**config.mk**
```make
export PLATFORM = ihp-sg13g2
export DESIGN_NAME = resp_uart_tx
export DESIGN_NICKNAME = d
export VERILOG_FILES = /design/src/rtl/resp_uart_tx.sv
export SDC_FILE = /design/constraint.sdc
export NUM_CORES = 1
export LEC_CHECK = 0
export BUFFER_PORTS_ARGS = -buffer_cell sg13g2_buf_2
export CORE_MARGIN = 20
export CORE_UTILIZATION = 55
export CTS_BUF_LIST = sg13g2_buf_8
export DETAILED_ROUTE_END_ITERATION = 7
export PLACE_DENSITY = 0.84
export SLEW_MARGIN = 15
export SYNTH_ARGS = -nofsm -noshare
export SYNTH_HDL_FRONTEND = slang
export SYNTH_SLANG_ARGS = --single-unit
export TNS_END_PERCENT = 50
```
**constraint.sdc**
```tcl
create_clock -name CLK -period 2.2 [get_ports CLK]
set_clock_uncertainty 0.15 [all_clocks]
set_input_delay 0.44 -clock CLK [delete_from_list [all_inputs] [get_ports CLK]]
set_output_delay 0.44 -clock CLK [all_outputs]
set_load 0.01 [all_outputs]
```
**src/rtl/resp_uart_tx.sv**
```systemverilog
// Response serializer: frames fixed-format reply messages onto an 8N1 UART line.
// Optional macro RESP_CRC_EN replaces the zero trailer with a CRC-32 of the message body.
module resp_uart_tx #(
  parameter int baud_rate    = 1,
  parameter int sys_clk_freq = 16
) (
  input  logic        CLK,
  input  logic        RST,
  input  logic        req_valid,
  output logic        req_ready,
  input  logic [2:0]  req_type,
  input  logic [31:0] req_nonce,
  output logic        TX,
  output logic        busy
);

  localparam int BP    = sys_clk_freq / baud_rate;
  localparam int CNT_W = (BP > 1) ? $clog2(BP) : 1;
  localparam logic [CNT_W-1:0] BIT_LAST = CNT_W'(BP - 1);

  typedef enum logic [1:0] {IDLE, START, DATA, STOP} state_t;
  typedef enum logic [1:0] {M_PONG, M_INFO, M_INVALID, M_NONCE} msg_t;

  state_t           state, state_nxt;
  msg_t             msg, msg_nxt;
  logic [CNT_W-1:0] cnt, cnt_nxt;
  logic [2:0]       bit_idx, bit_nxt;
  logic [3:0]       byte_idx, byte_nxt;
  logic [31:0]      nonce, nonce_nxt;
  logic             tx_q, tx_nxt;
  logic             ready_q, ready_nxt;
  logic             busy_q, busy_nxt;
  logic [31:0]      trailer;
  logic [7:0]       cur_byte;
  logic [3:0]       last_idx;
  logic [2:0]       bit_inc;

  // Reserved request codes fall back to the INVALID reply.
  function automatic msg_t to_msg(input logic [2:0] t);
    case (t)
      3'd0:    return M_PONG;
      3'd1:    return M_INFO;
      3'd3:    return M_NONCE;
      default: return M_INVALID;
    endcase
  endfunction

  function automatic logic [3:0] msg_last(input msg_t m);
    case (m)
      M_PONG:  return 4'd0;
      M_INFO:  return 4'd15;
      default: return 4'd7;
    endcase
  endfunction

  function automatic logic [7:0] msg_byte(input msg_t m, input logic [3:0] idx,
                                          input logic [31:0] n, input logic [31:0] t);
    logic [7:0] b;
    b = 8'h00;
    case (m)
      M_PONG: b = 8'h01;
      M_INFO: begin
        case (idx)
          4'd0:  b = 8'h10;
          4'd4:  b = 8'hDE;
          4'd5:  b = 8'hAD;
          4'd6:  b = 8'hBE;
          4'd7:  b = 8'hEF;
          4'd8:  b = 8'h13;
          4'd9:  b = 8'h37;
          4'd10: b = 8'h0D;
          4'd11: b = 8'h13;
          4'd12: b = t[7:0];
          4'd13: b = t[15:8];
          4'd14: b = t[23:16];
          4'd15: b = t[31:24];
          default: b = 8'h00;
        endcase
      end
      M_INVALID: begin
        case (idx[2:0])
          3'd0: b = 8'h08;
          3'd3: b = 8'h01;
          3'd4: b = t[7:0];
          3'd5: b = t[15:8];
          3'd6: b = t[23:16];
          3'd7: b = t[31:24];
          default: b = 8'h00;
        endcase
      end
      default: begin
        case (idx[2:0])
          3'd0: b = 8'h08;
          3'd3: b = 8'h03;
          3'd4: b = n[31:24];
          3'd5: b = n[23:16];
          3'd6: b = n[15:8];
          3'd7: b = n[7:0];
          default: b = 8'h00;
        endcase
      end
    endcase
    return b;
  endfunction

`ifdef RESP_CRC_EN
  logic [31:0] crc, crc_nxt;

  function automatic logic [31:0] crc32_byte(input logic [31:0] c, input logic [7:0] d);
    logic [31:0] r;
    r = c ^ {24'h0, d};
    for (int i = 0; i < 8; i++)
      r = r[0] ? ((r >> 1) ^ 32'hEDB88320) : (r >> 1);
    return r;
  endfunction

  assign trailer = ~crc;
`else
  assign trailer = 32'h0;
`endif

  assign last_idx  = msg_last(msg);
  assign cur_byte  = msg_byte(msg, byte_idx, nonce, trailer);
  assign bit_inc   = bit_idx + 3'd1;
  assign TX        = tx_q;
  assign req_ready = ready_q;
  assign busy      = busy_q;

  always_comb begin
    state_nxt = state;
    msg_nxt   = msg;
    cnt_nxt   = cnt;
    bit_nxt   = bit_idx;
    byte_nxt  = byte_idx;
    nonce_nxt = nonce;
    tx_nxt    = tx_q;
    ready_nxt = ready_q;
    busy_nxt  = busy_q;
`ifdef RESP_CRC_EN
    crc_nxt   = crc;
`endif
    case (state)
      IDLE: begin
        ready_nxt = 1'b1;
        busy_nxt  = 1'b0;
        tx_nxt    = 1'b1;
        if (req_valid && ready_q) begin
          state_nxt = START;
          msg_nxt   = to_msg(req_type);
          nonce_nxt = req_nonce;
          cnt_nxt   = '0;
          bit_nxt   = 3'd0;
          byte_nxt  = 4'd0;
          tx_nxt    = 1'b0;
          ready_nxt = 1'b0;
          busy_nxt  = 1'b1;
`ifdef RESP_CRC_EN
          crc_nxt   = 32'hFFFFFFFF;
`endif
        end
      end
      START: begin
        if (cnt == BIT_LAST) begin
          cnt_nxt   = '0;
          bit_nxt   = 3'd0;
          state_nxt = DATA;
          tx_nxt    = cur_byte[0];
`ifdef RESP_CRC_EN
          // Fold body bytes only; trailer bytes read the frozen result.
          if (({1'b0, byte_idx} + 5'd4) <= {1'b0, last_idx})
            crc_nxt = crc32_byte(crc, cur_byte);
`endif
        end else begin
          cnt_nxt = cnt + 1'b1;
        end
      end
      DATA: begin
        if (cnt == BIT_LAST) begin
          cnt_nxt = '0;
          if (bit_idx == 3'd7) begin
            state_nxt = STOP;
            tx_nxt    = 1'b1;
          end else begin
            bit_nxt = bit_inc;
            tx_nxt  = cur_byte[bit_inc];
          end
        end else begin
          cnt_nxt = cnt + 1'b1;
        end
      end
      STOP: begin
        if (cnt == BIT_LAST) begin
          cnt_nxt = '0;
          if (byte_idx == last_idx) begin
            state_nxt = IDLE;
            tx_nxt    = 1'b1;
            ready_nxt = 1'b1;
            busy_nxt  = 1'b0;
          end else begin
            byte_nxt  = byte_idx + 4'd1;
            state_nxt = START;
            tx_nxt    = 1'b0;
          end
        end else begin
          cnt_nxt = cnt + 1'b1;
        end
      end
      default: state_nxt = IDLE;
    endcase
  end

  always_ff @(posedge CLK or posedge RST) begin
    if (RST) begin
      state    <= IDLE;
      msg      <= M_PONG;
      cnt      <= '0;
      bit_idx  <= 3'd0;
      byte_idx <= 4'd0;
      nonce    <= 32'h0;
      tx_q     <= 1'b1;
      ready_q  <= 1'b0;
      busy_q   <= 1'b0;
`ifdef RESP_CRC_EN
      crc      <= 32'h0;
`endif
    end else begin
      state    <= state_nxt;
      msg      <= msg_nxt;
      cnt      <= cnt_nxt;
      bit_idx  <= bit_nxt;
      byte_idx <= byte_nxt;
      nonce    <= nonce_nxt;
      tx_q     <= tx_nxt;
      ready_q  <= ready_nxt;
      busy_q   <= busy_nxt;
`ifdef RESP_CRC_EN
      crc      <= crc_nxt;
`endif
    end
  end

endmodule

```
==> summary.txt, run 1 <==
Yosys
  • Number of synthesized register bits: 50
  • Syn Std Cell Area: 5070 um^2
  • Cell taking the most area after synthesis: dfrbpq_1
  • Yosys warning total: 1
  • Area contributors post-synth: dfrbpq_1 48%, mux2_1 12%, o21ai_1 4.1%, mux4_1 3.8%, nand3_1 2.9%
  • Synthesized netlist cell count: 266
  • Post-synthesis sequential area ratio: approximately 48%
  • Post-Syn Area per Cell: around 19 um^2
  • Netlist cell types: 35
  • Synth cell count leaders: 50 x dfrbpq_1, 33 x mux2_1, 23 x o21ai_1, 16 x nand2_1, 16 x nand3_1
  • Top-count cell post-synth: dfrbpq_1
  • Mapped Nets: between 300 and 400
  • Synth Flop Type: dfrbpq_1
  • Top-area cell type share of the netlist area: about half

Placed design
  • Post-Place Cells: between 300 and 400
  • Area after DPL: between 5000 and 6000 um^2
  • # port buffers: 40
  • Estimated wirelength of the detail-placed design: a little under 7000 um
  • Placer congestion estimate: around 0.52

Pwr
  • PD cells: roughly 320 nW/um^2
  • Total power: 1.77 mW
  • Leak pwr: 223 nW
  • Worst VDD drop: 7230 uV

Clock network
  • CTS resizes: 0
  • Worst-Skew Late Latency: roughly 170 ps
  • Hold buffer count at cts: 0
  • TritonCTS Buffers: 9
  • Clock Path Buffers: 2
  • Root Buffer: buf_8
  • Setup Buffers After CTS: 0
  • TritonCTS Sinks: 50
  • H-tree levels: 3
  • CTS tree: built
  • Worst-path clk slew: 30 ps

Worst setup path
  • CP Capture Type: flip-flop
  • Buffers & Inverters on Critical Path: 1
  • Largest delay share family, worst path: multiplexers
  • Slowest-stage cell, CP: mux4_1
  • Crit-path most repeated cell: a221oi_1
  • Startpoint class of the critical path: flip-flop
  • CP Cell Sequence: buf_1, mux4_1, and3_1, a221oi_1, nand4_1, a221oi_1
  • Worst path required time: approximately 2100 ps
  • R2R depth: 6
  • Data arrival, critical path: 1450 ps
  • Critical path peak fanout: 8
  • CP Class: reg -> reg
  • FF-to-FF End: TX$_DFFE_PP1P_
  • FF-to-FF Start: byte_idx[0]$_DFFE_PP0P_
  • Slowest stage delay, CP: about 290 ps
  • Worst R2R Setup Slack: 630 ps

Routing
  • DRT Pass-1 Iters: 4
  • Post-route ant nets: 0
  • Via count: approximately 2.2k
  • Iteration-0 DRC Markers: between 100 and 150
  • Post-route DRC: 0
  • Vias/cell: about 6.5
  • DR WL/cell: about 26 um
  • Final WL: between 8000 and 9000 um

Timing
  • Fin. Hold Viols: 0
  • Final Setup Violations: 0
  • Fin crit share: between 70% and 80%
  • Peak Freq: 0.637 GHz
  • Worst-Margin Slew: between 300 and 400 ps
  • RSZ-0062 raised after global routing: no
  • Number of max-fanout violations in the final report: 0
  • Slew Limit Fails: 0
  • Slew HR: 87.2%
  • TNS Setup: 0 ps
  • Post-layout min period: approximately 1600 ps

Finish
  • Fraction of layout cells with a size suffix above 1: a little under a fifth
  • Final Util: between 60% and 70%
  • # nets final: 367
  • Cell area after layout: between 5000 and 6000 um^2
  • Final cell count without fillers: 333
  • Antenna Cells: 0
  • Area grow syn2layout: 10.2%

Die
  • Core area: just under 9000 um^2
  • Die W: 136 um
  • Die Y: roughly 140 um
  • IO Pins: just over 40
  • Site Rows: 24
  • Die area: 18500 um^2
  • Well Taps: 0
  • Initial Util: between 50% and 60%

Global route
  • First-pass GRT wire length: ~14000 um
  • Largest net degree at the start of global routing: 9
  • Vias in the first global route: ~2.2k
  • Total grt overflow: 0
  • Initial antenna violation count: 0
  • GRT Total Usage: under 10%

Run status
  • Status: completed

Worst hold path
  • Hold Path Depth: 1
  • HP Class: reg -> reg
  • HP Start: cnt[3]$_DFFE_PP0P_
  • Worst hold path endpoint: cnt[3]$_DFFE_PP0P_

Job
  • Max_cap viols: 0
==> cells in the final DEF, fill, tap and decap left out, drive strengths merged <==
cell type / n
and2: 10
inv: 15
nor4: 2
or3: 1
a221oi: 4
nand2b: 8
and3: 3
nand2: 16
or2: 2
dfrbpq: 50
nor3: 6
nand3b: 2
nand4: 6
buf: 76
xnor2: 3
a21o: 5
nor2: 16
a21oi: 14
mux2: 34
nor2b: 9
mux4: 5
nand3: 16
a22oi: 6
and4: 1
o21ai: 23
==> where the power goes <==
group	total, mW	switching (mW)	internal [mW]
Clock	0.522	0.213	0.309
Combinational	0.0385	0.0187	0.0197
Sequential	1.21	0	1.21
Total	1.77	0.231	1.53
==> per-layer routing <==
metal	GRT usage, %	routed length, um	part of all wire [%]
Metal5	0	0	0
Metal4	0	186	2.2
Metal3	10.7	3860	45
Metal2	17.2	4590	53
==> how the worst max path moves through the flow <==
| stage | from | endpoint | slack, ps | depth (start not counted) |
|---|---|---|---|---|
| 2_1_floorplan | RST | TX$_DFFE_PP1P_ | 530 | 1 |
| 3_3_place_gp | req_valid | nonce[10]$_DFFE_PP0P_ | 700 | 4 |
| 3_5_place_dp | byte_idx[0]$_DFFE_PP0P_ | TX$_DFFE_PP1P_ | 660 | 6 |
| 4_1_cts | byte_idx[0]$_DFFE_PP0P_ | TX$_DFFE_PP1P_ | 650 | 6 |
| 5_1_grt | byte_idx[0]$_DFFE_PP0P_ | TX$_DFFE_PP1P_ | 530 | 6 |
| 6_report | byte_idx[0]$_DFFE_PP0P_ | TX$_DFFE_PP1P_ | 630 | 6 |
==> final cells by class <==
type,count,area [um^2]
fillers,425,3080
clock inverters,6,32.7
inverters,9,50.8
multi-input cells,192,2280
flip-flops and latches,50,2450
clock buffers,9,212
repair buffers,67,561
==> flip-flops by register name (all words and copies together) (netlist names) <==
register	count
TX	1
bit_idx	3
busy	1
byte_idx	4
cnt	4
msg	2
nonce	32
req_ready	1
state	2
==> per-stage QoR <==
stage               hold slack (ps)  setup slack (ps)
global placement                136               697
global route                    175               533
CTS                             162               651
detailed placement              154               659
floorplan                       121               528
finish                          164               629
==> kinds of logic (layout without fill, tap and decap cells) <==
kind of cell | after synthesis | after routing | share of synthesized area (%)
DFF | 50 | 50 | 48.3
AOI/OAI and AO/OA | 52 | 52 | 10.4
and+or+nand+nor | 98 | 98 | 17.7
xor gates and xnor gates | 3 | 3 | 0.859
buffers and inverters | 24 | 91 | 6.73
muxes | 39 | 39 | 16.0
Note: power is estimated with default switching activity, not from simulation.
==> inputs of run 2 (changes only) <==
- clock period: 2.2 -> 1.5 ns (I/O delays scaled with it)
==> run 2 against run 1 <==
Compared with the run above: clock-buffer cell count unchanged; combinational power increased by 54%; register-to-register slack got worse by 560 ps; global-route usage decreased by 0.13 points; sequential share of layout area decreased by 1.3 points; final area increased by 3.2%; flip-flop and latch count unchanged; largest power group unchanged; wire length decreased by 0.67%; critical path depth increased by 2.
==> summary.txt, run 2 (synthesized netlist as in run 1, its figures left out) <==
Worst setup path
  • FF-to-FF End: byte_idx[2]$_DFFE_PP0P_ (was TX$_DFFE_PP1P_)
  • CP Class: reg -> reg (unchanged)
  • Worst path required time: 1410 ps (was 2080 ps)
  • Worst R2R Setup Slack: 60 ps (was 630 ps)
  • Slowest stage delay, CP: 260 ps (was 290 ps)
  • CP Capture Type: flip-flop (unchanged)
  • Data arrival, critical path: 1340 ps (was 1450 ps)
  • End point of the critical path: byte_idx[2]$_DFFE_PP0P_ (was TX$_DFFE_PP1P_)
  • Critical path peak fanout: 8 (unchanged)
  • CP Cell Sequence: buf_8, nand3_1, a21oi_1, nor2b_2, o21ai_1, buf_1, xnor2_1, nor2_1 (was buf_1, mux4_1, and3_1, a221oi_1, nand4_1, a221oi_1)
  • Startpoint class of the critical path: flip-flop (unchanged)
  • R2R depth: 8 (was 6)
  • FF-to-FF Start: byte_idx[2]$_DFFE_PP0P_ (was byte_idx[0]$_DFFE_PP0P_)
  • Slowest-stage cell, CP: dfrbpq_1 (was mux4_1)
  • Worst Setup SP: byte_idx[2]$_DFFE_PP0P_ (was byte_idx[0]$_DFFE_PP0P_)

Finish
  • Commonest cells after routing, fill and taps aside: 50 x buf_2, 49 x dfrbpq_1, 33 x mux2_1 (was 50 x dfrbpq_1, 41 x buf_2, 33 x mux2_1)
  • Area grow syn2layout: 13.7% (was 10.2%)
  • Commonest non-fill, non-tap cell in the layout: buf_2 (was dfrbpq_1)
  • # fillers: 413 (was 425)
  • Max reg flops: 32 (unchanged)
  • Largest reg by FF count: nonce (unchanged)
  • # nets final: 381 (was 367)
  • Final Util: 66.5% (was 64.4%)
  • Biggest regs: nonce: 32 flops, byte_idx: 4 flops, cnt: 4 flops (unchanged)
  • Fraction of layout cells with a size suffix above 1: 21.6% (was 18.0%)
  • Antenna Cells: 0 (unchanged)

Routing
  • DRT Pass-1 Iters: 4 (unchanged)
  • Via count: 2165 (was 2168)
  • Final WL: 8590 um (was 8640 um)
  • Post-route DRC: 0 (unchanged)
  • DR WL/cell: 24.7 um (was 26.0 um)
  • Iteration-0 DRC Markers: 151 (was 149)
  • Post-route ant nets: 0 (unchanged)
  • Vias/cell: 6.24 (was 6.51)

Clock network
  • Hold buffer count at cts: 0 (unchanged)
  • Root Buffer: buf_8 (unchanged)
  • Clock Path Buffers: 2 (unchanged)
  • Worst-Skew Late Latency: 170 ps (about the same)
  • CTS tree: built (unchanged)
  • TritonCTS Buffers: 9 (unchanged)
  • H-tree levels: 3 (unchanged)
  • Worst-path clk slew: 30 ps (about the same)
  • TritonCTS Sinks: 50 (unchanged)

Placed design
  • Estimated wirelength of the detail-placed design: 6880 um (was 6910 um)
  • Placer congestion estimate: 0.520 (was 0.517)
  • # port buffers: 40 (unchanged)

Pwr
  • Reg power frac: 67.9% (was 68.3%)
  • Leak pwr: 216 nW (was 223 nW)
  • Sw Share: 13.5% (was 13.1%)
  • P_sw: 0.351 mW (was 0.231 mW)
  • Int Power: 2.25 mW (was 1.53 mW)
  • Total power: 2.60 mW (was 1.77 mW)
  • PD cells: 452 nW/um^2 (was 316 nW/um^2)
  • Worst VDD drop: 4470 uV (was 7230 uV)
  • Clk pwr share: 29.8% (was 29.5%)
  • Part of the power in combinational logic: 2.3% (was 2.2%)

Timing
  • Slew HR: 90.8% (was 87.2%)
  • Slew Limit Fails: 0 (unchanged)
  • TNS Setup: 0 ps (unchanged)
  • Fin. Hold Viols: 0 (unchanged)
  • Post-layout min period: 1440 ps (was 1570 ps)
  • Number of max-fanout violations in the final report: 0 (unchanged)
  • Peak Freq: 0.697 GHz (was 0.637 GHz)
  • Worst-Margin Slew: 231 ps (was 321 ps)
  • Fin crit share: 95.7% (was 71.4%)
  • RSZ-0062 raised after global routing: no (unchanged)
  • Final Setup Violations: 0 (unchanged)

Global route
  • Total grt overflow: 0 (unchanged)
  • Largest net degree at the start of global routing: 9 (unchanged)
  • First-pass GRT wire length: 13700 um (was 13900 um)
  • GRT Total Usage: 6.65% (was 6.78%)
  • Initial antenna violation count: 0 (unchanged)
  • Vias in the first global route: 2200 (was 2233)

Die
  • Site Rows: 24 (unchanged)
  • Die area: 18500 um^2 (unchanged)
  • IO Pins: 41 (unchanged)
  • Initial Util: 58.5% (unchanged)
  • Core area: 8670 um^2 (unchanged)
  • Die Y: 136 um (unchanged)
  • Well Taps: 0 (unchanged)
  • Die W: 136 um (unchanged)

Run status
  • Status: completed (unchanged)

Worst hold path
  • HP Class: reg -> reg (unchanged)

Job
  • Max_cap viols: 0 (unchanged)
run 2: cell count changes in the layout (fill, tap and decap cells not counted):
cell      previous run  this run
buf_4                0         1
inv_1               14        13
dfrbpq_2             0         1
buf_2               41        50
buf_8                9        12
buf_1               26        27
dfrbpq_1            50        49
inv_2                1         2
run 2: worst min-delay path by stage:
stage,from,end,slack [ps],depth (start not counted)
finish,cnt[3]$_DFFE_PP0P_,cnt[3]$_DFFE_PP0P_,160,1
floorplan,cnt[3]$_DFFE_PP0P_,cnt[3]$_DFFE_PP0P_,120,1
global route,req_nonce[11],nonce[11]$_DFFE_PP0P_,160,2
CTS,req_type[0],msg[0]$_DFFE_PP0P_,150,3
detailed placement,cnt[3]$_DFFE_PP0P_,cnt[3]$_DFFE_PP0P_,150,1
global placement,cnt[3]$_DFFE_PP0P_,cnt[3]$_DFFE_PP0P_,140,1
run 2: routing by layer:
| layer | up-vias | GRT usage, % | wire, um |
|---|---|---|---|
| Metal2 | 954 | 16.7 | 4410 |
| Metal5 | - | 0 | 0 |
| Metal4 | 0 | 0.413 | 351 |
| Metal1 | 1156 | - | - |
| Metal3 | 55 | 10.3 | 3820 |
run 2: cell type report:
type	count	area [um^2]	area share [%]
multi-input cells	192	2280	39.5
repair buffers	81	735	12.8
flip-flops and latches	50	2450	42.5
inverters	9	52.6	0.913
clock buffers	9	212	3.68
clock inverters	6	32.7	0.567
run 2: critical path, delay by kind of cell, from the launching register on:
family,cells,cell delay [ps]
simple gates,3,220
buf+inv,2,250
compound gates,2,350
flops,1,260
xor+xnor,1,90
run 2: stage by stage:
stage | hold WS, ps | cells | instance area, um^2 | worst slack (ps)
finish | 159 | 347 | 5760 | 64.6
global route | 156 | 347 | 5760 | 7.68
CTS | 152 | 345 | 5740 | 42.7
detailed placement | 150 | 330 | 5490 | -96.8
global placement | 136 | 329 | 5480 | 151
floorplan | 121 | 266 | 5070 | 238
run 2: power by group through the flow:
stage                     combinational [mW]  sequential [mW]  clock [mW]
after floorplan                       0.0150             1.78           0
after global placement                0.0580             1.78           0
after detailed placement              0.0596             1.78           0
after CTS                             0.0598             1.77       0.788
after global routing                  0.0638             1.77       0.836
final                                 0.0592             1.77       0.777
run 2: what timing repair did:
action | 4_1_cts | 5_1_grt
setup endpoints to repair | 3 | 2
pin swaps | 0 | 1
setup buffers | 0 | 2
resized for setup | 2 | 2
==> inputs of run 3 (changes only) <==
- clock period: 1.5 -> 1.59 ns (I/O delays scaled with it)
==> run 3 against run 2 <==
Compared with the run above: sequential power decreased by 6%; fmax down 1.6%; worst hold slack worse by 4.4 ps; die area is the same; combinational power down 4.9%; flip-flop and latch count did not move; core utilization decreased by 0.96 points; total power decreased by 5.6%; via count rose by 1.1%; critical path type unchanged.
==> summary.txt, run 3 (synthesized netlist as in run 1, its figures left out) <==
Run status
  • Status: completed (unchanged)

Finish
  • FF/Latch Area: 2450 um^2 (about the same)
  • Area grow syn2layout: 12.0% (was 13.7%)
  • Cell area after layout: 5680 um^2 (was 5760 um^2)
  • Largest reg by FF count: nonce (unchanged)
  • Fraction of layout cells with a size suffix above 1: 20.4% (was 21.6%)
  • Commonest non-fill, non-tap cell in the layout: dfrbpq_1 (was buf_2)
  • Commonest cells after routing, fill and taps aside: 50 x dfrbpq_1, 47 x buf_2, 33 x mux2_1 (was 50 x buf_2, 49 x dfrbpq_1, 33 x mux2_1)
  • Max reg flops: 32 (unchanged)
  • # fillers: 405 (was 413)
  • Area of the multi-input gates: 2280 um^2 (unchanged)
  • Antenna Cells: 0 (unchanged)
  • # nets final: 373 (was 381)
  • Biggest regs: nonce: 32 flops, byte_idx: 4 flops, cnt: 4 flops (unchanged)

Pwr
  • Int Power: 2.13 mW (was 2.25 mW)
  • Sw Share: 13.5% (about the same)
  • Clk pwr share: 29.9% (was 29.8%)
  • Worst VDD drop: 4130 uV (was 4470 uV)
  • Reg power frac: 67.9% (about the same)
  • Leak pwr: 225 nW (was 216 nW)
  • PD cells: 433 nW/um^2 (was 452 nW/um^2)
  • P_sw: 0.332 mW (was 0.351 mW)
  • Part of the power in combinational logic: 2.3% (about the same)

Timing
  • Slew HR: 90.7% (was 90.8%)
  • Peak Freq: 0.685 GHz (was 0.697 GHz)
  • Fin crit share: 91.8% (was 95.7%)
  • Final Setup Violations: 0 (unchanged)
  • Number of max-fanout violations in the final report: 0 (unchanged)
  • Worst-Margin Slew: 234 ps (was 231 ps)
  • Post-layout min period: 1460 ps (was 1440 ps)
  • RSZ-0062 raised after global routing: no (unchanged)
  • Final setup margin: 131 ps (was 64.6 ps)
  • TNS Setup: 0 ps (unchanged)
  • Fin. Hold Viols: 0 (unchanged)
  • Slew Limit Fails: 0 (unchanged)

Die
  • Initial Util: 58.5% (unchanged)
  • Well Taps: 0 (unchanged)
  • Die W: 136 um (unchanged)
  • Core area: 8670 um^2 (unchanged)
  • Site Rows: 24 (unchanged)
  • IO Pins: 41 (unchanged)
  • Die area: 18500 um^2 (unchanged)
  • Die Y: 136 um (unchanged)

Worst setup path
  • Crit-path most repeated cell: a221oi_1
  • CP Cell Sequence: buf_2, nand2b_1, a22oi_1, o21ai_1, a221oi_1, nand4_1, a221oi_1 (was buf_8, nand3_1, a21oi_1, nor2b_2, o21ai_1, buf_1, xnor2_1, nor2_1)
  • Slowest stage delay, CP: 270 ps (was 260 ps)
  • FF-to-FF End: TX$_DFFE_PP1P_ (was byte_idx[2]$_DFFE_PP0P_)
  • Critical Path Stages: 7 (was 8)
  • R2R depth: 7 (was 8)
  • Startpoint class of the critical path: flip-flop (unchanged)
  • Worst R2R Setup Slack: 130 ps (was 60 ps)
  • Buffers & Inverters on Critical Path: 1 (was 2)
  • Critical path peak fanout: 8 (unchanged)
  • FF-to-FF Start: byte_idx[1]$_DFFE_PP0P_ (was byte_idx[2]$_DFFE_PP0P_)
  • CP Class: reg -> reg (unchanged)
  • Worst path required time: 1480 ps (was 1410 ps)
  • Largest delay share family, worst path: compound AO/OA/AOI/OAI gates (unchanged)
  • Data arrival, critical path: 1350 ps (was 1340 ps)
  • CP Capture Type: flip-flop (unchanged)
  • Slowest-stage cell, CP: dfrbpq_1 (unchanged)

Global route
  • Vias in the first global route: 2215 (was 2200)
  • Total grt overflow: 0 (unchanged)
  • GRT Total Usage: 6.63% (was 6.65%)
  • Initial antenna violation count: 0 (unchanged)
  • First-pass GRT wire length: 13700 um (about the same)
  • Largest net degree at the start of global routing: 9 (unchanged)

Routing
  • Vias/cell: 6.46 (was 6.24)
  • DRT Pass-1 Iters: 4 (unchanged)
  • Post-route ant nets: 0 (unchanged)
  • Final WL: 8510 um (was 8590 um)
  • Post-route DRC: 0 (unchanged)
  • DR WL/cell: 25.1 um (was 24.7 um)
  • Iteration-0 DRC Markers: 186 (was 151)
  • Via count: 2189 (was 2165)

Clock network
  • Hold buffer count at cts: 0 (unchanged)
  • TritonCTS Buffers: 9 (unchanged)
  • H-tree levels: 3 (unchanged)
  • Worst-path clk slew: 30 ps (about the same)
  • CTS tree: built (unchanged)
  • Setup Buffers After CTS: 0 (unchanged)
  • Clock Path Buffers: 2 (unchanged)
  • Worst-Skew Late Latency: 170 ps (about the same)
  • TritonCTS Sinks: 50 (unchanged)
  • Root Buffer: buf_8 (unchanged)

Worst hold path
  • Hold Path Depth: 1 (unchanged)
  • HP Class: reg -> reg (unchanged)
  • HP Start: cnt[3]$_DFFE_PP0P_ (unchanged)
  • Worst hold path endpoint: cnt[3]$_DFFE_PP0P_ (unchanged)

Placed design
  • Pre-CTS WS: 168 ps (was -96.8 ps)
  • Area after DPL: 5430 um^2 (was 5490 um^2)
  • # port buffers: 40 (unchanged)
  • Estimated wirelength of the detail-placed design: 6620 um (was 6880 um)
  • Placer congestion estimate: 0.520 (about the same)

Job
  • Max_cap viols: 0 (unchanged)
==> run 3: worst max-delay path by stage <==
| stage | slack, ps | end | start |
|---|---|---|---|
| final | 130 | TX$_DFFE_PP1P_ | byte_idx[1]$_DFFE_PP0P_ |
| after global routing | 9 | byte_idx[3]$_DFFE_PP0P_ | byte_idx[0]$_DFFE_PP0P_ |
| after CTS | 160 | TX$_DFFE_PP1P_ | byte_idx[1]$_DFFE_PP0P_ |
| after detailed placement | 170 | TX$_DFFE_PP1P_ | byte_idx[1]$_DFFE_PP0P_ |
| after global placement | 190 | byte_idx[1]$_DFFE_PP0P_ | byte_idx[1]$_DFFE_PP0P_ |
| after floorplan | 40 | TX$_DFFE_PP1P_ | RST |
==> run 3: area by class of cell <==
cell class / count / share of cell area (%)
sequential: 50 / 43.1
inverter: 9 / 0.895
clock inverter: 6 / 0.575
clock buffer: 9 / 3.74
timing repair buffer: 73 / 11.5
multi-input combinational: 192 / 40.1
==> run 3: metrics by stage <==
stage | std cells | hold slack, ps | util, % | power [mW]
6_report | 339 | 155 | 65.5 | 2.46
5_1_grt | 339 | 169 | 65.5 | 2.52
4_1_cts | 339 | 151 | 65.5 | 2.47
3_5_place_dp | 324 | 143 | 62.7 | 1.74
3_3_place_gp | 324 | 138 | 62.7 | 1.74
2_1_floorplan | 266 | 121 | - | 1.70
==> run 3: worst register-to-register path, stage by stage, from the launching register on <==
cell and delay [ps]:
dfrbpq_1 270, buf_2 190, nand2b_1 80, a22oi_1 110, o21ai_1 80, a221oi_1 160, nand4_1 160, a221oi_1 130
==> run 3: what timing repair did <==
item	CTS	global route
gates resized for setup	0	1
endpoints found under the hold margin	0	0
setup endpoints to repair	0	1
==> run 3: power by group through the flow <==
| stage | clock, mW | sequential [mW] | combinational (mW) |
|---|---|---|---|
| 3_5_place_dp | 0 | 1.68 | 0.0566 |
| 6_report | 0.734 | 1.67 | 0.0563 |
| 2_1_floorplan | 0 | 1.68 | 0.0140 |
| 4_1_cts | 0.744 | 1.67 | 0.0569 |
| 5_1_grt | 0.787 | 1.67 | 0.0611 |
| 3_3_place_gp | 0 | 1.68 | 0.0552 |
==> run 3: layer usage <==
metal | vias up | GRT usage (%) | wire (um)
Metal1 | 1144 | - | -
Metal2 | 979 | 16.3 | 4330
Metal3 | 66 | 10.9 | 3940
Metal4 | 0 | 0 | 250
Metal5 | - | 0 | 0
